[config.mk]
export PLATFORM = ihp-sg13g2
export DESIGN_NAME = hexfp_mult_seq
export DESIGN_NICKNAME = d
export VERILOG_FILES = /design/src/rtl/hexfp_mult_seq.sv
export SDC_FILE = /design/constraint.sdc
export NUM_CORES = 1
export LEC_CHECK = 0
export BUFFER_PORTS_ARGS = -buffer_cell sg13g2_buf_2
export CAP_MARGIN = 20
export CORE_MARGIN = 20
export CORE_UTILIZATION = 50
export CTS_CLUSTER_SIZE = 5
export DETAILED_ROUTE_END_ITERATION = 10
export MAX_ROUTING_LAYER = Metal4
export PLACE_DENSITY = 0.68
export SLEW_MARGIN = 25
export SYNTH_ARGS = -nofsm -noshare
export SYNTH_HDL_FRONTEND = slang
export SYNTH_SLANG_ARGS = --single-unit
[constraint.sdc]
create_clock -name clock -period 7.3 [get_ports clock]
set_input_delay 0.73 -clock clock [delete_from_list [all_inputs] [get_ports clock]]
set_output_delay 0.73 -clock clock [all_outputs]
set_load 0.02 [all_outputs]
[src/rtl/hexfp_mult_seq.sv]
// Sequential base-16 floating-point multiplier, one multiplier hex digit per cycle.
// Latency: MANT_DIGITS+1 edges from the accepting edge to done (7 at defaults).
// Backpressure: start is sampled only in IDLE; start while busy is ignored.
module hexfp_mult_seq #(
  parameter int EXP_WIDTH   = 7,
  parameter int MANT_DIGITS = 6,
  parameter int BIAS        = 64
) (
  input  logic                                 clock,
  input  logic                                 reset,
  input  logic                                 start,
  input  logic [EXP_WIDTH+4*MANT_DIGITS:0]     dataa,
  input  logic [EXP_WIDTH+4*MANT_DIGITS:0]     datab,
  output logic                                 busy,
  output logic                                 done,
  output logic [EXP_WIDTH+4*MANT_DIGITS:0]     result,
  output logic                                 zero,
  output logic                                 overflow,
  output logic                                 underflow
);

  localparam int D    = MANT_DIGITS;
  localparam int FW   = 4 * D;                  // fraction width
  localparam int W    = 1 + EXP_WIDTH + FW;     // word width
  localparam int AW   = 8 * D;                  // exact product width
  localparam int EW2  = EXP_WIDTH + 2;          // adjusted operand exponent width
  localparam int EXTW = EXP_WIDTH + 3;          // result exponent working width
  localparam int LZW  = $clog2(D + 1);
  localparam int CW   = (D > 1) ? $clog2(D) : 1;

  // Largest encodable biased exponent, widened for comparison against Er.
  localparam logic [EW2-1:0] EMAX = EW2'((1 << EXP_WIDTH) - 1);

  typedef enum logic [1:0] {
    S_IDLE = 2'd0,
    S_MUL  = 2'd1,
    S_PACK = 2'd2
  } state_t;

  // Count of leading all-zero hex digits; a zero fraction yields D.
  function automatic logic [LZW-1:0] lead_zero_digits(input logic [FW-1:0] f);
    logic [LZW-1:0] n;
    logic           found;
    n     = '0;
    found = 1'b0;
    for (int i = D - 1; i >= 0; i--) begin
      if (!found) begin
        if (f[4*i +: 4] != 4'h0) begin
          found = 1'b1;
        end else begin
          n = n + LZW'(1);
        end
      end
    end
    return n;
  endfunction

  // Operand field split.
  logic                 sa, sb;
  logic [EXP_WIDTH-1:0] ea, eb;
  logic [FW-1:0]        fa, fb;

  assign sa = dataa[W-1];
  assign sb = datab[W-1];
  assign ea = dataa[W-2 -: EXP_WIDTH];
  assign eb = datab[W-2 -: EXP_WIDTH];
  assign fa = dataa[FW-1:0];
  assign fb = datab[FW-1:0];

  // Registered state.
  state_t               state_q, state_d;
  logic                 sign_q, sign_d;
  logic                 zflag_q, zflag_d;
  logic [FW-1:0]        fa_q, fa_d;
  logic [FW-1:0]        fb_q, fb_d;
  logic [EW2-1:0]       ea_q, ea_d;
  logic [EW2-1:0]       eb_q, eb_d;
  logic [AW-1:0]        acc_q, acc_d;
  logic [CW-1:0]        cnt_q, cnt_d;
  logic                 busy_q, busy_d;
  logic                 done_q, done_d;
  logic [W-1:0]         result_q, result_d;
  logic                 zero_q, zero_d;
  logic                 ovf_q, ovf_d;
  logic                 unf_q, unf_d;

  // Pre-normalisation terms for the operands on the input pins.
  logic [LZW-1:0]       lza, lzb;
  logic [FW-1:0]        fa_norm, fb_norm;
  logic [EW2-1:0]       ea_adj, eb_adj;

  // Datapath terms for the current MUL / PACK cycle.
  logic [3:0]           digit;
  logic [FW+3:0]        pprod;
  logic                 top_zero;
  logic [FW-1:0]        frac;
  logic [EXTW-1:0]      er;
  logic                 er_neg;
  logic                 er_big;

  // Shift each operand so its leading hex digit is non-zero, compensating the exponent.
  always_comb begin
    lza     = lead_zero_digits(fa);
    lzb     = lead_zero_digits(fb);
    fa_norm = fa << {lza, 2'b00};
    fb_norm = fb << {lzb, 2'b00};
    ea_adj  = {2'b00, ea} - EW2'(lza);
    eb_adj  = {2'b00, eb} - EW2'(lzb);
  end

  // Partial product of the multiplicand with the current top multiplier digit.
  always_comb begin
    digit = fb_q[FW-1 -: 4];
    pprod = {4'h0, fa_q} * {{FW{1'b0}}, digit};
  end

  // Post-normalise and exponent range classification of the finished product.
  always_comb begin
    top_zero = (acc_q[AW-1 -: 4] == 4'h0);
    if (top_zero) begin
      frac = acc_q[AW-5 -: FW];
    end else begin
      frac = acc_q[AW-1 -: FW];
    end
    er = {ea_q[EW2-1], ea_q} + {eb_q[EW2-1], eb_q}
         - EXTW'(BIAS) - {{(EXTW-1){1'b0}}, top_zero};
    er_neg = er[EXTW-1];
    er_big = !er_neg && (er[EXTW-2:0] > EMAX);
  end

  // Next-state and next-output logic for the IDLE -> MUL -> PACK sequence.
  always_comb begin
    state_d  = state_q;
    sign_d   = sign_q;
    zflag_d  = zflag_q;
    fa_d     = fa_q;
    fb_d     = fb_q;
    ea_d     = ea_q;
    eb_d     = eb_q;
    acc_d    = acc_q;
    cnt_d    = cnt_q;
    done_d   = 1'b0;
    result_d = result_q;
    zero_d   = zero_q;
    ovf_d    = ovf_q;
    unf_d    = unf_q;

    case (state_q)
      S_IDLE: begin
        if (start) begin
          sign_d  = sa ^ sb;
          zflag_d = (fa == '0) || (fb == '0);
          fa_d    = fa_norm;
          fb_d    = fb_norm;
          ea_d    = ea_adj;
          eb_d    = eb_adj;
          acc_d   = '0;
          cnt_d   = '0;
          state_d = S_MUL;
        end
      end

      S_MUL: begin
        // Multiplier is consumed MSB digit first, so the accumulator shifts up each step.
        acc_d = (acc_q << 4) + AW'(pprod);
        fb_d  = fb_q << 4;
        if (cnt_q == CW'(D - 1)) begin
          cnt_d   = '0;
          state_d = S_PACK;
        end else begin
          cnt_d = cnt_q + CW'(1);
        end
      end

      S_PACK: begin
        zero_d = 1'b0;
        ovf_d  = 1'b0;
        unf_d  = 1'b0;
        if (zflag_q) begin
          result_d = '0;
          zero_d   = 1'b1;
        end else if (er_neg) begin
          result_d = '0;
          unf_d    = 1'b1;
          zero_d   = 1'b1;
        end else if (er_big) begin
          result_d = {sign_q, {EXP_WIDTH{1'b1}}, {FW{1'b1}}};
          ovf_d    = 1'b1;
        end else begin
          result_d = {sign_q, er[EXP_WIDTH-1:0], frac};
        end
        done_d  = 1'b1;
        state_d = S_IDLE;
      end

      default: begin
        state_d = S_IDLE;
      end
    endcase

    busy_d = (state_d != S_IDLE);
  end

  // State register with synchronous reset that discards any in-flight operation.
  always_ff @(posedge clock) begin
    if (reset) begin
      state_q  <= S_IDLE;
      sign_q   <= 1'b0;
      zflag_q  <= 1'b0;
      fa_q     <= '0;
      fb_q     <= '0;
      ea_q     <= '0;
      eb_q     <= '0;
      acc_q    <= '0;
      cnt_q    <= '0;
      busy_q   <= 1'b0;
      done_q   <= 1'b0;
      result_q <= '0;
      zero_q   <= 1'b0;
      ovf_q    <= 1'b0;
      unf_q    <= 1'b0;
    end else begin
      state_q  <= state_d;
      sign_q   <= sign_d;
      zflag_q  <= zflag_d;
      fa_q     <= fa_d;
      fb_q     <= fb_d;
      ea_q     <= ea_d;
      eb_q     <= eb_d;
      acc_q    <= acc_d;
      cnt_q    <= cnt_d;
      busy_q   <= busy_d;
      done_q   <= done_d;
      result_q <= result_d;
      zero_q   <= zero_d;
      ovf_q    <= ovf_d;
      unf_q    <= unf_d;
    end
  end

  assign busy      = busy_q;
  assign done      = done_q;
  assign result    = result_q;
  assign zero      = zero_q;
  assign overflow  = ovf_q;
  assign underflow = unf_q;

endmodule

==> summary.txt, run 1 <==
STA
  – Relative slew slack: 0.672
  – Worst-margin pin slew: between 0.8 and 0.9 ns
  – Max-fanout violation count: 1
  – Final Skew: 0.00737 ns
  – Final period utilization: 0.468
  – Setup Viol. Count Final: 0
  – Fin crit period: approximately 3.4 ns
  – Max-slew violations: 0
  – Fin Setup TNS: 0 ns
  – RSZ-0062 raised after global routing: no
  – Hold Fails Final Rpt: 0
  – FMAX: 0.293 GHz

Clock tree
  – Setup bufs post-CTS: 0
  – Root Driver: buf_8
  – TritonCTS buffer count: 49
  – CTS tree: built
  – CTS clk-pin slew, worst paths: about 0.03 ns
  – Clock Latency Late Sink: 0.37 ns
  – Hold Buf Count CTS: 0
  – Clock Sinks: 156
  – Post-cts repair resize count: 0
  – H-tree Lvls: 5
  – CTS max path bufs: 3

Die
  – Ports: 104
  – Row cnt: 59
  – Full die area: between 0.07 and 0.08 mm2
  – Tap cells: 0
  – Core footprint: around 0.051 mm2
  – Starting Density: 0.511
  – Die height: 268 um
  – Die span in x: between 200 and 300 um

Worst setup path
  – Critical path class: reg -> reg
  – Worst-path fanout max: 8
  – Critical path arrival: roughly 3.7 ns
  – Worst Path Required: 7.54 ns
  – RR Startpoint: fb_q[22]$_SDFFE_PP0P_
  – Flop2flop setup slack: just under 4 ns
  – CP Capture Type: register
  – Crit. Startpoint: fb_q[22]$_SDFFE_PP0P_
  – Element type at the critical path start: register

Yosys
  – Count of cell types in the netlist: 40
  – Post-Syn Area per Cell: 13.3 um2
  – Mapped Cells: between 1.5k and 2k
  – Sequential-to-total area share from yosys stat: 0.295
  – Cell Area, Synth: ~0.026 mm2
  – Seq cells post-synth: 156
  – Main synth FF type: dfrbpq_1
  – Synthesis Warnings: 1

Detailed routing
  – Antenna-violating nets left: 0
  – Drt via density: 6.22
  – Total length of routed wires: ~53,000 um
  – Drt wl/cell: approximately 24 um
  – # DRC: 0
  – Initial drt markers: 778
  – Via count: 13.5k
  – Pre-antenna DRT Iters: 5

Global route
  – GRT overflow: 0
  – Initial antenna violation count: 0
  – First-pass GRT wire length: 85,100 um
  – Largest net degree at the start of global routing: 17
  – Vias in the first global route: roughly 14k
  – GRT Util Overall: 0.133

Placed design
  – Hpwl dp: 42,800 um
  – Placer Congestion: 0.692
  – Inst Count DP: 2,119
  – # port buffers: 103

Finish
  – Post-Layout Cell Count: 2,172
  – Layout cell share with drive strength beyond 1: 0.0783
  – Area growth from synthesis to layout: 7.65%
  – Most common cell after layout, fill and taps aside: nand2_1
  – Commonest non-fill, non-tap cells in the layout: nand2_1, nor2_1, dfrbpq_1, tiehi, xnor2_1
  – Final nets: 2,237
  – Diodes inserted: 0
  – Fillcell total: 2,978

Pwr
  – VDD IR max: 3.61 mV
  – Lkg Pwr: 1540 nW
  – Pwr Density: 89.2 mW/mm2

Status
  – Failing checks: fanout limit
  – Status: finished, violations left

Run
  – Max cap viols: 0

Hold path
  – Worst hold start: fa_q[15]$_SDFFE_PP0P_
  – Worst hold path type: reg -> reg
[layout make-up]
| cell class | instances | area (um2) | area share |
|---|---|---|---|
| Timing Repair Buffer | 236 | 1900 | 0.0680 |
| Clock inverter | 4 | 21.8 | 0.000780 |
| Clock buffer | 49 | 1500 | 0.0539 |
| Sequential cell | 156 | 7640 | 0.274 |
| Multi-Input combinational cell | 1501 | 15300 | 0.550 |
| Inverter | 70 | 381 | 0.0136 |
| Tie cell | 156 | 1130 | 0.0405 |
[stage by stage]
| stage | hold WS (ns) | setup WS, ns | instance area, um2 | utilization | total power [mW] |
|---|---|---|---|---|---|
| final | 0.301 | 3.89 | 27900 | 0.550 | 2.49 |
| after global routing | 0.308 | 3.55 | 27900 | 0.550 | 2.57 |
| after CTS | 0.297 | 3.92 | 27900 | 0.550 | 2.50 |
| after detailed placement | 0.290 | 3.86 | 26400 | 0.520 | 1.53 |
| after global placement | 0.287 | 4.00 | 26400 | 0.520 | 1.52 |
| after floorplan | 0.280 | 4.61 | 27100 | - | 1.48 |
[worst paths after layout]
path,end,depth (start not counted)
hold reg to reg,fa_q[15]$_SDFFE_PP0P_,2
setup reg to reg,acc_q[42]$_SDFFE_PP0P_,19
setup / recovery,acc_q[42]$_SDFFE_PP0P_,19
hold / removal,fa_q[15]$_SDFFE_PP0P_,2
[report_power, final]
part           switching [mW]  total [mW]  internal (mW)
registers              0.0225        1.22           1.20
clock network           0.313       0.965          0.651
logic                   0.190       0.306          0.115
total                   0.526        2.49           1.96
[cell families (layout without fill, tap and decap cells)]
group           Yosys count  in the layout  synth area share
compound gates          468            468             0.186
xor+xnor                229            229             0.128
buf+inv                 296            359             0.114
flops                   156            156             0.295
mux                      52             52            0.0364
other cells               1            156          0.000280
simple gates            752            752             0.241
[cell usage after synthesis, drive strengths merged, types with 39 or more instances]
library cell	n	area, um2
a22oi	117	1270
mux2	52	943
nand2b	39	354
dfrbpq	156	7640
nand3	52	472
inv	70	381
o21ai	128	1160
xor2	80	1160
nand2	264	1940
xnor2	149	2160
nor2	199	1450
a21oi	150	1380
a221oi	46	668
buf	225	2550
[routing by layer]
layer,global-route usage,up-vias,wire (um)
Metal3,0.156,377,23900
Metal1,-,6985,-
Metal4,0.00149,0,1980
Metal2,0.235,6149,27300
Metal5,-,-,0
[critical path: stages, from the launching register on]
cell and delay [ns]:
dfrbpq_1 0.22, buf_1 0.17, buf_1 0.18, buf_1 0.19, a22oi_1 0.11, o21ai_1 0.19
xnor2_1 0.14, xor2_1 0.18, a21oi_1 0.06, o21ai_1 0.32, xor2_1 0.16, nor4_1 0.24
nand3_1 0.17, nor2_1 0.10, o21ai_1 0.07, nand3_1 0.15, a22oi_1 0.29, nor3_1 0.16
xnor2_1 0.12, o21ai_1 0.07
[sequential cells by signal (all words and copies together) (netlist names)]
signal	cells
zflag_q	1
cnt_q	3
underflow	1
done	1
ea_q	8
fb_q	24
state_q	2
result	32
eb_q	8
busy	1
sign_q	1
fa_q	24
acc_q	48
zero	1
overflow	1
(Power assumes the default switching activity.)
==> inputs of run 2 (changes only) <==
--- a/config.mk
+++ b/config.mk
@@ -12,7 +12,7 @@
 export CTS_CLUSTER_SIZE = 5
 export DETAILED_ROUTE_END_ITERATION = 10
 export MAX_ROUTING_LAYER = Metal4
-export PLACE_DENSITY = 0.68
+export PLACE_DENSITY = 0.71
 export SLEW_MARGIN = 25
 export SYNTH_ARGS = -nofsm -noshare
 export SYNTH_HDL_FRONTEND = slang
==> constraint.sdc (replaced) <==
create_clock -name clock -period 2.99 [get_ports clock]
set_input_delay 0.299 -clock clock [delete_from_list [all_inputs] [get_ports clock]]
set_output_delay 0.299 -clock clock [all_outputs]
set_load 0.02 [all_outputs]
==> run 2 against run 1 <==
Against the previous run: the run still ends with fanout limit unresolved; non-clock buffer count is 132 higher; register-to-register slack worse by 3.8 ns; worst setup slack worse by 3.8 ns; largest cell class unchanged; critical endpoint is now acc_q[23]$_SDFFE_PP0P_; global-route usage is 0.19 points higher; clock power is 140% higher; power is 150% higher.
==> summary.txt, run 2 (synthesized netlist as in run 1, its figures left out) <==
Status
  – Status: finished, violations left
  – Failing checks: fanout limit

Pwr
  – Power share of the clock group: 0.381
  – Logic pwr share: 0.134
  – VDD IR max: 9.91 mV
  – Power share of the sequential group: 0.485
  – P_int: 4.86 mW
  – Psw: 1.30 mW
  – Switch share: 0.212
  – Lkg Pwr: 1490 nW
  – Pwr Density: between 200 and 250 mW/mm2

Worst setup path
  – Max incr delay on CP: 0.23 ns
  – Worst Path Required: 3.24 ns
  – RR Startpoint: fb_q[21]$_SDFFE_PP0P_
  – Most Frequent Cell on Critical Path: o21ai_1
  – Crit. Startpoint: fb_q[21]$_SDFFE_PP0P_
  – CP cell instances: buf_1 -> buf_4 -> buf_1 -> and2_1 -> a22oi_1 -> and3_1 -> o21ai_1 -> nand3_1 -> nand3b_1 -> a221oi_1 -> nor4_2 -> nor3_2 -> o21ai_1 -> nand4_1 -> buf_2 -> a21o_1 -> o21ai_1 -> and2_2 -> mux2_1 -> or4_1
  – Critical path arrival: 3.13 ns
  – Delay-heaviest family, CP: simple AND/OR/NAND/NOR gates
  – Flop2flop setup slack: 0.11 ns
  – Element type at the critical path start: register
  – CP Capture Type: register
  – Slowest-stage cell, CP: nor4_2
  – Worst-path fanout max: 8
  – Crit path buffers/inverters: 4
  – Critical path class: reg -> reg

Global route
  – GRT overflow: 0
  – GRT Util Overall: 0.135
  – First-pass GRT wire length: about 86,000 um
  – Initial antenna violation count: 0
  – Vias in the first global route: between 10k and 15k
  – Largest net degree at the start of global routing: 17

Die
  – Full die area: just over 0.07 mm2
  – Tap cells: 0
  – Die height: 268 um
  – Starting Density: 0.511
  – Ports: 104
  – Row cnt: 59
  – Core footprint: 0.0507 mm2
  – Die span in x: between 200 and 300 um

Placed design
  – Place WS: -0.137 ns
  – # port buffers: approximately 100
  – Placed Area: 0.0270 mm2
  – Inst Count DP: 2,184
  – Hpwl dp: roughly 43,000 um
  – Placer Congestion: 0.682

STA
  – Setup Viol. Count Final: 0
  – Fin Setup TNS: 0 ns
  – Setup WS post-layout: 0.113 ns
  – Relative slew slack: 0.822
  – FMAX: 0.348 GHz
  – Final period utilization: 0.962
  – Final Skew: between 0.01 and 0.015 ns
  – Hold Fails Final Rpt: 0
  – Fin crit period: 2.88 ns
  – Max-fanout violation count: 1
  – RSZ-0062 raised after global routing: yes
  – Worst-margin pin slew: between 0.4 and 0.5 ns
  – Final Hold Slack: 0.156 ns
  – Max-slew violations: 0

Finish
  – Commonest non-fill, non-tap cells in the layout: nand2_1, buf_1, nor2_1, tiehi, dfrbpq_1
  – Design area: 0.0293 mm2
  – Area growth from synthesis to layout: 12.8%
  – Post-Layout Cell Count: 2,304
  – Largest Register: acc_q
  – Largest register FFs: between 40 and 50
  – Layout cell share with drive strength beyond 1: 0.0981
  – Final nets: 2,369
  – Most common cell after layout, fill and taps aside: nand2_1
  – Diodes inserted: 0

Clock tree
  – Clock Sinks: roughly 160
  – H-tree Lvls: 5
  – TritonCTS buffer count: just under 50
  – CTS clk-pin slew, worst paths: 0.03 ns
  – Clock Latency Late Sink: 0.37 ns
  – CTS tree: built
  – Root Driver: buf_8
  – Hold Buf Count CTS: 0
  – CTS max path bufs: 3

Detailed routing
  – Drt wl/cell: 23.9 um
  – Total length of routed wires: 55,100 um
  – Pre-antenna DRT Iters: 5
  – Initial drt markers: 976
  – # DRC: 0
  – Drt via density: between 6 and 7
  – Antenna-violating nets left: 0
  – Via count: 14.1k

Hold path
  – Worst hold path type: in -> reg
  – Worst hold start: dataa[30]

Run
  – Max cap viols: 0
run 2: changes by cell type in the layout (fill, tap and decap cells not counted), sizes merged:
cell	change
buf	+132
run 2: power by group through the flow:
stage	clock, mW	sequential (mW)	combinational, mW
final	2.35	2.99	0.826
after detailed placement	0	3.01	0.760
after floorplan	0	2.96	0.662
after CTS	2.38	2.99	0.768
after global placement	0	3.01	0.740
after global routing	2.47	3.00	0.910
run 2: cell type report:
type	instances	area (um2)
clock inverter	4	21.8
sequential	156	7650
tie	156	1130
multi-input combinational	1501	15400
clock buffer	49	1500
timing repair buffer	368	3160
inverter	70	381
fill	2856	21500
run 2: worst min-delay path, delay by kind of cell:
kind / cells / cell delay, ns
xor+xnor: 1 / 0.08
buf+inv: 1 / 0.06
compound gates: 1 / 0.05
run 2: what timing repair did:
item	4_1_cts	5_1_grt
setup buffers	10	58
pin swaps	9	60
setup endpoints to repair	15	29
gates resized for setup	5	37
run 2: final timing paths:
| path | to | depth (start not counted) |
|---|---|---|
| worst min-delay path | ea_q[6]$_SDFFE_PP0P_ | 3 |
| worst min register to register | overflow$_SDFFE_PP0P_ | 2 |
| worst max register to register | acc_q[23]$_SDFFE_PP0P_ | 20 |
| worst max-delay path | acc_q[23]$_SDFFE_PP0P_ | 20 |
run 2: layer usage:
layer | vias to the layer above | global-route usage | wire length [um]
Metal5 | - | - | 0
Metal3 | 450 | 0.153 | 23900
Metal2 | 6396 | 0.245 | 28500
Metal4 | 0 | 0.00197 | 2710
Metal1 | 7262 | - | -
run 2: metrics by stage:
stage,power [mW],utilization
3_3_place_gp,3.75,0.532
5_1_grt,6.37,0.577
2_1_floorplan,3.62,-
6_report,6.16,0.577
4_1_cts,6.13,0.564
3_5_place_dp,3.77,0.532
